## src/rtl/pmem_arbiter.sv

```systemverilog
// pmem_arbiter: shares the single physical-memory port between the LC-3b
// instruction cache and data cache. One requester is granted from IDLE and
// its command is latched. The latched command drives memory until pmem_resp,
// and the response is routed back only to the granted cache.
// Optional build macro: PMEM_ARB_ROUND_ROBIN_EN. When it is defined, ties are
// broken by a 1-bit priority pointer. When it is undefined, the dcache wins
// every tie.
module pmem_arbiter #(
  parameter int ADDR_W = 16,
  parameter int LINE_W = 128
) (
  input  logic              clk,
  input  logic              rst_n,
  input  logic              i_pmem_read,
  input  logic              i_pmem_write,
  input  logic [ADDR_W-1:0] i_pmem_address,
  input  logic [LINE_W-1:0] i_pmem_wdata,
  output logic              i_pmem_resp,
  output logic [LINE_W-1:0] i_pmem_rdata,
  input  logic              d_pmem_read,
  input  logic              d_pmem_write,
  input  logic [ADDR_W-1:0] d_pmem_address,
  input  logic [LINE_W-1:0] d_pmem_wdata,
  output logic              d_pmem_resp,
  output logic [LINE_W-1:0] d_pmem_rdata,
  input  logic              pmem_resp,
  input  logic [LINE_W-1:0] pmem_rdata,
  output logic              pmem_read,
  output logic              pmem_write,
  output logic [ADDR_W-1:0] pmem_address,
  output logic [LINE_W-1:0] pmem_wdata,
  output logic              busy
);

  localparam logic [1:0] IDLE    = 2'b00;
  localparam logic [1:0] SERVE_I = 2'b01;
  localparam logic [1:0] SERVE_D = 2'b10;

  logic [1:0]        state_q;
  logic              cmd_read_p1;
  logic              cmd_write_p1;
  logic [ADDR_W-1:0] cmd_addr_p1;
  logic [LINE_W-1:0] cmd_wdata_p1;

  logic              req_i;
  logic              req_d;
  logic              grant_d;
  logic              win_write;
  logic [ADDR_W-1:0] win_addr;
  logic [LINE_W-1:0] win_wdata;

  assign req_i = i_pmem_read | i_pmem_write;
  assign req_d = d_pmem_read | d_pmem_write;

`ifdef PMEM_ARB_ROUND_ROBIN_EN
  // Set means the dcache is preferred on the next tie. Reset favours the icache.
  logic prio_d_q;

  assign grant_d = req_d & (~req_i | prio_d_q);

  // The pointer moves to the other requester whenever a grant is made.
  always_ff @(posedge clk) begin
    if (!rst_n) begin
      prio_d_q <= 1'b0;
    end else if (state_q == IDLE && (req_i | req_d)) begin
      prio_d_q <= ~grant_d;
    end
  end
`else
  assign grant_d = req_d;
`endif

  // Winner's command. Read and write together is treated as a write.
  assign win_write = grant_d ? d_pmem_write   : i_pmem_write;
  assign win_addr  = grant_d ? d_pmem_address : i_pmem_address;
  assign win_wdata = grant_d ? d_pmem_wdata   : i_pmem_wdata;

  // Grant from IDLE, latch the command, and hold it until memory responds.
  always_ff @(posedge clk) begin
    if (!rst_n) begin
      state_q      <= IDLE;
      cmd_read_p1  <= 1'b0;
      cmd_write_p1 <= 1'b0;
      cmd_addr_p1  <= '0;
      cmd_wdata_p1 <= '0;
    end else begin
      case (state_q)
        IDLE: begin
          if (req_i | req_d) begin
            state_q      <= grant_d ? SERVE_D : SERVE_I;
            cmd_write_p1 <= win_write;
            cmd_read_p1  <= ~win_write;
            cmd_addr_p1  <= win_addr;
            cmd_wdata_p1 <= win_wdata;
          end
        end
        SERVE_I, SERVE_D: begin
          if (pmem_resp) begin
            state_q      <= IDLE;
            cmd_read_p1  <= 1'b0;
            cmd_write_p1 <= 1'b0;
          end
        end
        default: begin
          state_q      <= IDLE;
          cmd_read_p1  <= 1'b0;
          cmd_write_p1 <= 1'b0;
        end
      endcase
    end
  end

  // --- stage 1: latched command to physical memory ---
  assign pmem_read    = cmd_read_p1;
  assign pmem_write   = cmd_write_p1;
  assign pmem_address = cmd_addr_p1;
  assign pmem_wdata   = cmd_wdata_p1;
  assign busy         = (state_q != IDLE);

  // Completion goes only to the current owner. A resp while IDLE is dropped.
  assign i_pmem_resp  = (state_q == SERVE_I) & pmem_resp;
  assign d_pmem_resp  = (state_q == SERVE_D) & pmem_resp;
  assign i_pmem_rdata = pmem_rdata;
  assign d_pmem_rdata = pmem_rdata;

endmodule

```

## config.mk

```make
export PLATFORM = ihp-sg13g2
export DESIGN_NAME = pmem_arbiter
export DESIGN_NICKNAME = d
export VERILOG_FILES = /design/src/rtl/pmem_arbiter.sv
export SDC_FILE = /design/constraint.sdc
export NUM_CORES = 1
export LEC_CHECK = 0
export ABC_AREA = 1
export BUFFER_PORTS_ARGS = -buffer_cell sg13g2_buf_4
export CORE_AREA = 20 20 264 267
export DETAILED_ROUTE_END_ITERATION = 10
export DIE_AREA = 0 0 284 287
export GPL_TIMING_DRIVEN = 0
export PLACE_DENSITY = 0.69
export SYNTH_ARGS = -nofsm -noshare
export SYNTH_HDL_FRONTEND = slang
export SYNTH_SLANG_ARGS = --single-unit
```

## constraint.sdc

```tcl
create_clock -name clk -period 1.2 [get_ports clk]
set_input_delay 0.24 -clock clk [delete_from_list [all_inputs] [get_ports clk]]
set_output_delay 0.24 -clock clk [all_outputs]
set_load 0.03 [all_outputs]
```

==> results.md, run 1 <==
- Clk pin slew, worst setup/hold paths: about 0.030 ns
- # rows: 64
- # H-tree levels: 5
- Share of layout cells above drive strength 1: 43.83%
- Synthesized flop and latch total: approximately 150
- PwrDens: 583.3 nW/um^2
- Root Driver: buf_8
- I/O pin count: a little over 800
- RSZ-0062 raised after global routing: yes
- Clk Latency, worst-skew pair: approximately 0.38 ns
- Largest cells by area after synthesis: dfrbpq_1, nor2b_1, buf_1, nor3_2, nor3_1
- FF/Latch Area: around 7300 sq um
- CTS buffer count: ~50
- Pleak: 1977 nW
- Drt pass-1 iters: 4
- Core ar.: a little under 60000 sq um
- GPL Wtd Cong: 0.6462
- Post-layout min period: 1.199 ns
- Nets: 2683
- Initial antenna violation count: 0
- Syn Area/Cell: approximately 14 sq um
- WP data arrival: roughly 1.5 ns
- TritonCTS clock tree: built
- Max-cap violations: 0
- Die Span Y: around 290 microns
- Hold-fix buffers at CTS: 0
- Final worst path period share: between 90% and 100%
- Gr ovfl total: 0
- N_taps: 0
- DR vias/cell: roughly 5
- Area grow syn2layout: 80.95%
- Worst Path Required: between 1 and 1.5 ns
- Worst Setup Start Kind: register
- Final Routed Wirelength: 77670 microns
- Area leader, netlist: dfrbpq_1
- Final-report max-slew violation count: 0
- Most frequent cells in the layout: buf_4, buf_1, nor2b_1
- Hpwl dp: slightly below 70000 microns
- First DRT Iteration DRCs: ~540
- Worst-Margin Slew: 0.2936 ns
- Commonest non-fill, non-tap cell in the layout: buf_4
- Worst Hold Class: input port to register
- Worst hold margin: roughly 0.16 ns
- Pins over their fanout limit: 1
- Fill cell count: 3358
- Crit-path cells: nor2_2 -> buf_8 -> nand2_2 -> buf_8 -> buf_16 -> buf_16 -> buf_1 -> buf_8 -> buf_16 -> nor3_2 -> nor3_2
- Status: finished with violations
- ANT nets after route: 0
- DRC: 0
- Initial Util: between 30% and 40%
- Routed len/inst: about 34 microns
- Synthesized area: 17790 sq um
- Clock buffer depth: 3
- Clk sinks: roughly 150
- Count of final setup violators: 0
- Largest net degree at the start of global routing: 17
- Final Hold Vio Count: 0
- Post-Route Skew: between 0.015 and 0.02 ns
- Peak supply drop: 14.40 mV
- GRT Overall Usage: between 10% and 20%
- Antenna diodes: 0
- Vias in the first global route: roughly 12000
- Rel. slew slack: between 80% and 90%
- Vias: approximately 11000
- Synthesized instance count: between 1000 and 1500
- IO buf count: between 600 and 700
- CP endpoint kind: register
- Synth warnings: 1
- Die area: 81510 sq um
- Crit Path Class: register to register
- Tot Pwr: approximately 19 mW
- Yosys top cell area share: about two fifths
- Max Clk Rate: 0.8343 GHz
- Sequential share of the synthesized area: around 41%
- Post-DP Area: approximately 30000 sq um
- Failing checks: fanout limit
- CP max-delay cell: dfrbpq_2
- Worst path max stage delay: about 0.19 ns
- Final Cell Area: approximately 32000 sq um
- Yosys cell types: 18
- First-pass GRT wire length: between 100000 and 150000 microns
- Area of the multi-input gates: 7746 sq um
- Die Width: approximately 280 microns
- Crit-path max FO: 8
power by group:
group / internal [mW] / switching (mW) / total, mW
registers: 7.39 / 0.215 / 7.60
clock network: 3.98 / 1.91 / 5.90
logic: 2.59 / 2.69 / 5.27
cell families (layout without fill, tap and decap cells):
family	count (synthesis)	in the layout	share of synthesized area, %
buffers and inverters	361	1230	16.37
XOR/XNOR	1	1	0.08160
other	1	148	0.04080
AND/OR/NAND/NOR	594	594	35.15
flip-flops	148	148	40.76
AO/OA/AOI/OAI	149	149	7.599
cell usage after synthesis:
| cell type | instances |
|---|---|
| buf_1 | 307 |
| nor2b_1 | 288 |
| nor3_1 | 170 |
| a21oi_1 | 149 |
| dfrbpq_1 | 148 |
| nor3_2 | 120 |
| buf_2 | 32 |
| buf_8 | 15 |
| inv_1 | 6 |
| nand2_1 | 6 |
| nand3_1 | 5 |
| nor2_2 | 2 |
| inv_2 | 1 |
| nand2_2 | 1 |
| nand2b_1 | 1 |
| nor2_1 | 1 |
| tiehi | 1 |
| xor2_1 | 1 |
state kept, by name, indices dropped and copies added (netlist names):
register / cells
state_q: 2
pmem_wdata: 128
pmem_read: 1
pmem_address: 16
pmem_write: 1
per-stage QoR:
step                      TNS (ns)  instances  worst slack, ns  utilization [%]
final                            0       2270         0.001385            54.56
after global routing       -0.5071       2270         -0.04508            54.56
after CTS                   -1.911       2266          -0.1149            53.99
after detailed placement    -93.07       2196           -1.005            50.34
after global placement      -15.80       2100          -0.2149            49.16
after floorplan                  0       1401           0.2328                -
layer usage:
| metal | vias up | global-route usage [%] | wire (microns) |
|---|---|---|---|
| Metal4 | 2 | 0 | 793 |
| Metal5 | - | 0 | 17 |
| Metal1 | 5912 | - | - |
| Metal2 | 5293 | 29.86 | 42720 |
| Metal3 | 122 | 19.45 | 34140 |
area by class of cell:
cell class	instances	area share [%]
Buffer	353	9.369
Clock buffer	49	4.673
Clock inverter	12	0.2029
Inverter	7	0.1747
Multi-Input combinational cell	744	24.06
Sequential cell	148	22.54
Tie cell	148	3.337
Timing Repair Buffer	809	35.64
final timing paths:
path                         start        endpoint  slack (ns)  depth (start not counted)
setup / recovery        state_q[1]  pmem_wdata[68]       0.001                         11
hold / removal    i_pmem_wdata[16]  pmem_wdata[16]        0.16                          4
setup reg to reg        state_q[1]  pmem_wdata[68]       0.001                         11
hold reg to reg     pmem_wdata[35]  pmem_wdata[35]        0.29                          2
worst max-delay path: cells and delay by family (launching register included):
kind | cells | cell delay (ns)
flops | 1 | 0.19
buf+inv | 7 | 0.58
simple gates | 4 | 0.31
timing repair:
action                                  CTS  global route
setup buffers                             9             7
pin swaps                                 5            14
cloned                                    0             0
resized for setup                        93            53
endpoints found under the setup margin  146            90
(Power assumes the default switching activity.)
==> run 2: changes to the inputs <==
--- a/config.mk
+++ b/config.mk
@@ -11,7 +11,7 @@
 export DETAILED_ROUTE_END_ITERATION = 10
 export DIE_AREA = 0 0 284 287
 export GPL_TIMING_DRIVEN = 0
-export PLACE_DENSITY = 0.69
+export PLACE_DENSITY = 0.7
 export SYNTH_ARGS = -nofsm -noshare
 export SYNTH_HDL_FRONTEND = slang
 export SYNTH_SLANG_ARGS = --single-unit
==> run 2 against run 1 <==
Net effect: the flow still finishes with violations (fanout limit); worst setup slack improved by 0.0031 ns; die area did not move; clock power fell by 1%; final cell count rose by 0.26%; highest routed layer unchanged; utilization rose by 0.11 points; fmax rose by 0.26%; sequential power barely moved; via count fell by 0.14%; largest power group unchanged; design area rose by 0.20%; count of clock-buffer cells in the layout did not move; flip-flop and latch count did not move; clock skew barely moved.
==> results.md, run 2 (synthesis gave the netlist of run 1 again) <==
- Status: finished with violations
- Failing checks: fanout limit
- Hold depth: 4
- Clk Latency, worst-skew pair: 0.38 ns
- Util after Layout: ~55%
- Clock buffer depth: 3
- DRC: 0
- Drt pass-1 iters: 5
- Area grow syn2layout: 81.30%
- Clk sinks: approximately 150
- First DRT Iteration DRCs: 487
- Nets: roughly 2700
- Setup slack, reg-to-reg: around 0.0045 ns
- Hold Path Sink: pmem_read
- Post-Route Skew: ~0.019 ns
- TritonCTS clock tree: built
- Largest net degree at the start of global routing: 17
- Final Hold Vio Count: 0
- First-pass GRT wire length: ~110000 microns
- Placed cells: 2196
- Max reg flops: 128
- Count of final setup violators: 0
- # rows: 64
- Gr ovfl total: 0
- Core ar.: around 59000 sq um
- Worst hold start: d_pmem_write
- CP endpoint kind: register
- Routed len/inst: about 34 microns
- Final Routed Wirelength: between 70000 and 80000 microns
- Rel. slew slack: 88.54%
- Root Driver: buf_8
- Die Width: between 200 and 300 microns
- Final Cell Area: 32250 sq um
- Hold-fix buffers at CTS: 0
- GPL Wtd Cong: roughly 0.66
- Final-report max-slew violation count: 0
- N_taps: 0
- Post-DP Area: ~30000 sq um
- Post-layout min period: between 1 and 1.5 ns
- Worst Hold Class: input port to register
- I/O pin count: 828
- Antenna diodes: 0
- Share of layout cells above drive strength 1: between 40% and 50%
- CTS buffer count: 49
- Pins over their fanout limit: 1
- Vias in the first global route: between 10000 and 15000
- Reg2reg end: pmem_wdata[117]
- # H-tree levels: 5
- Crit Path Class: register to register
- Clk pin slew, worst setup/hold paths: 0.03 ns
- DR vias/cell: 4.971
- Worst-Margin Slew: between 0.2 and 0.3 ns
- Initial antenna violation count: 0
- RSZ-0062 raised after global routing: yes
- Metal4 WL post-DR: 814 microns
- WP data arrival: 1.43 ns
- Most frequent cells in the layout: buf_4, buf_1, nor2b_1
- Max-cap violations: 0
- Hpwl dp: just under 70000 microns
- Max Clk Rate: around 0.84 GHz
- R2R cell count: 11
- Pleak: approximately 2000 nW
- Tot Pwr: 18.74 mW
- Initial Util: between 30% and 40%
- Final worst path period share: between 90% and 100%
- PwrDens: 580.9 nW/um^2
- Worst Setup Start Kind: register
- Worst Path Required: about 1.4 ns
- ANT nets after route: 0
- GRT Overall Usage: 11.90%
- Peak supply drop: roughly 16 mV
- Vias: approximately 11000
- Die area: about 80000 sq um
- Final WS setup: ~0.0045 ns
- Die Span Y: between 200 and 300 microns
- IO buf count: 699
- Commonest non-fill, non-tap cell in the layout: buf_4
- Routed wl Metal3: about 33000 microns
- Crit-path max FO: 8
- Final std cells w/o fill: 2276
- Dpl ws: -1.092 ns
- Reg2reg start: state_q[1]
- WL Metal2: 42920 microns
- Max Used Layer: Metal5
==> run 2: how the worst max path moves through the flow <==
stage,slack [ns],start,end,cells after the start
after floorplan,0.23,d_pmem_write,pmem_wdata[100],9
after global placement,-0.23,rst_n,pmem_wdata[67],5
after detailed placement,-1.09,d_pmem_write,pmem_wdata[112],13
after CTS,-0.10,state_q[0],busy,8
after global routing,-0.08,state_q[1],pmem_wdata[109],11
final,0.005,state_q[1],pmem_wdata[117],11
==> run 2: cell type report <==
cell class / instances / area (sq um)
fill: 3334 / 26740
buffer: 352 / 2947
sequential: 148 / 7254
clock buffer: 49 / 1504
inverter: 7 / 59.88
multi-input combinational: 744 / 7782
tie: 148 / 1074
timing repair buffer: 816 / 11570
clock inverter: 12 / 65.32
==> run 2: layer usage <==
| layer | GRT usage, % | vias up |
|---|---|---|
| Metal1 | - | 5925 |
| Metal2 | 29.73 | 5243 |
| Metal3 | 19.04 | 143 |
| Metal4 | 0 | 2 |
| Metal5 | 0 | - |
==> run 2: repair_timing <==
action                     in CTS  in global routing
gates resized for setup        73                 72
setup buffers                   8                 15
setup endpoints to repair     137                110
pin swaps                       5                 15
==> run 2: report_power, final <==
group | internal, mW | switching (mW)
registers | 7.39 | 0.208
clock network | 3.98 | 1.86
logic | 2.60 | 2.70
total | 14.0 | 4.76
==> run 2: metrics by stage <==
stage | hold WS, ns | setup TNS (ns)
after global placement | 0.2814 | -13.29
after detailed placement | 0.2852 | -96.84
after CTS | 0.1039 | -1.145
after global routing | 0.08031 | -1.258
after floorplan | 0.3386 | 0
final | 0.1495 | 0
==> run 2: critical path, cell delays in order, from the launching register on <==
cell      delay, ns
dfrbpq_2       0.19
nor2_2         0.07
buf_8          0.09
nand2_2        0.06
buf_8          0.08
buf_16         0.08
buf_16         0.07
buf_16         0.08
buf_16         0.07
buf_4          0.08
nor3_2         0.13
nor3_2         0.06
==> run 3: changes to the inputs <==
--- a/config.mk
+++ b/config.mk
@@ -12,6 +12,7 @@
 export DIE_AREA = 0 0 284 287
 export GPL_TIMING_DRIVEN = 0
 export PLACE_DENSITY = 0.7
+export RECOVER_POWER = 25
 export SYNTH_ARGS = -nofsm -noshare
 export SYNTH_HDL_FRONTEND = slang
 export SYNTH_SLANG_ARGS = --single-unit
==> run 3 against run 2 <==
Net effect: the run still ends with fanout limit unresolved; count of clock-buffer cells in the layout unchanged; clock power about the same; combinational power down 3%; global-route usage unchanged; largest cell class unchanged; flip-flop and latch count unchanged; clock skew down 0.0011 ns; fmax about the same; worst hold slack better by 0.00054 ns; die area unchanged; design area down 2.9%.
==> results.md, run 3 (synthesis gave the netlist of run 1 again) <==
- Clk pin slew, worst setup/hold paths: around 0.030 ns
- Vias: around 11000
- DR vias/cell: around 5
- # rows: 64
- Setup slack, reg-to-reg: around 0.0044 ns
- Status: finished with violations
- Metal4 WL post-DR: ~760 microns
- Final std cells w/o fill: between 2000 and 2500
- Hpwl dp: slightly below 70000 microns
- Routed len/inst: approximately 34 microns
- Largest net degree at the start of global routing: 17
- CTS buffer count: 49
- Worst Setup Start Kind: register
- Final worst path period share: roughly 100%
- GRT Overall Usage: 11.90%
- Fill cell count: roughly 3400
- Gr ovfl total: 0
- Final-report max-slew violation count: 0
- WL Metal2: 42890 microns
- Clk Latency, worst-skew pair: between 0.3 and 0.4 ns
- Hold Path Sink: pmem_read
- Hold depth: 4
- Core ar.: a little under 60000 sq um
- Root Driver: buf_8
- Commonest non-fill, non-tap cell in the layout: buf_4
- Nets: between 2000 and 3000
- Die Span Y: ~290 microns
- Clock buffer depth: 3
- Initial Util: a little under a third
- Clk sinks: 148
- IO buf count: approximately 700
- Final Routed Wirelength: 77340 microns
- CP endpoint kind: register
- Worst Path Required: ~1.4 ns
- Count of final setup violators: 0
- PwrDens: 593.9 nW/um^2
- Max-cap violations: 0
- N_taps: 0
- Most frequent cells in the layout: buf_4, buf_1, nor2b_1
- Post-layout min period: approximately 1.2 ns
- Worst hold start: d_pmem_write
- ANT nets after route: 0
- RSZ-0062 raised after global routing: yes
- R2R cell count: 11
- Placed cells: 2196
- Initial antenna violation count: 0
- Die area: between 80000 and 90000 sq um
- Share of layout cells above drive strength 1: approximately two fifths
- Post-Route Skew: ~0.018 ns
- Area grow syn2layout: 76.12%
- Pleak: approximately 2000 nW
- Max reg flops: 128
- Worst Hold Class: input port to register
- Rel. slew slack: 88.81%
- Reg2reg end: pmem_wdata[117]
- Final Hold Vio Count: 0
- TritonCTS clock tree: built
- WP data arrival: around 1.4 ns
- Util after Layout: 53.11%
- Antenna diodes: 0
- GPL Wtd Cong: between 0.6 and 0.7
- First-pass GRT wire length: approximately 110000 microns
- Max Used Layer: Metal5
- Die Width: 284 microns
- Drt pass-1 iters: 5
- Peak supply drop: 15.91 mV
- Worst-Margin Slew: 0.2807 ns
- Crit-path max FO: 8
- I/O pin count: roughly 830
- # H-tree levels: 5
- Failing checks: fanout limit
- Max Clk Rate: between 0.8 and 0.9 GHz
- Pins over their fanout limit: 1
- First DRT Iteration DRCs: roughly 430
- Vias in the first global route: 12110
- Reg2reg start: state_q[1]
- Routed wl Metal3: 33690 microns
- Crit Path Class: register to register
- DRC: 0
run 3: changes by cell type in the layout (fill, tap and decap cells not counted):
| cell | previous run | this run |
|---|---|---|
| buf_1 | 368 | 495 |
| buf_4 | 710 | 583 |
run 3: critical path, stage by stage (launching register included):
cell,delay [ns]
dfrbpq_2,0.19
nor2_2,0.07
buf_8,0.09
nand2_2,0.06
buf_8,0.08
buf_16,0.08
buf_16,0.07
buf_16,0.08
buf_16,0.07
buf_4,0.08
nor3_2,0.13
nor3_2,0.06
run 3: per-stage QoR:
step	total power, mW	hold slack [ns]	cell area (sq um)	setup slack (ns)	setup TNS, ns
after global routing	19.29	0.08031	31330	-0.07977	-1.258
final	18.61	0.1500	31330	0.004378	0
after global placement	12.41	0.2814	29000	-0.2320	-13.29
after detailed placement	12.61	0.2852	29700	-1.092	-96.84
after CTS	18.68	0.1039	31730	-0.1007	-1.145
after floorplan	10.12	0.3386	18860	0.2328	0
run 3: cell type report:
cell class | count | area [sq um] | area share [%]
Clock inverter | 12 | 65.32 | 0.2085
Clock buffer | 49 | 1504 | 4.801
Tie cell | 148 | 1074 | 3.429
Buffer | 352 | 2947 | 9.405
Inverter | 7 | 59.88 | 0.1911
Multi-Input combinational cell | 744 | 7782 | 24.84
Sequential cell | 148 | 7254 | 23.15
Timing Repair Buffer | 816 | 10640 | 33.97
run 3: worst max path at each step:
stage,startpoint,endpoint,cells after the start
5_1_grt,state_q[1],pmem_wdata[109],11
6_report,state_q[1],pmem_wdata[117],11
3_3_place_gp,rst_n,pmem_wdata[67],5
3_5_place_dp,d_pmem_write,pmem_wdata[112],13
4_1_cts,state_q[0],busy,8
2_1_floorplan,d_pmem_write,pmem_wdata[100],9
run 3: repair_timing:
action | CTS | global route
pin swaps | 5 | 15
endpoints found under the setup margin | 137 | 110
setup buffers | 8 | 15
resized for setup | 73 | 72
hold buffers | 0 | 0
run 3: power by group:
group	switching (mW)	internal (mW)
logic	2.69	2.47
registers	0.208	7.39
clock network	1.86	3.98
run 3: metal layers:
| metal | vias to the layer above | global-route usage (%) |
|---|---|---|
| Metal5 | - | 0 |
| Metal4 | 2 | 0 |
| Metal3 | 133 | 19.04 |
| Metal2 | 5354 | 29.73 |
| Metal1 | 5917 | - |
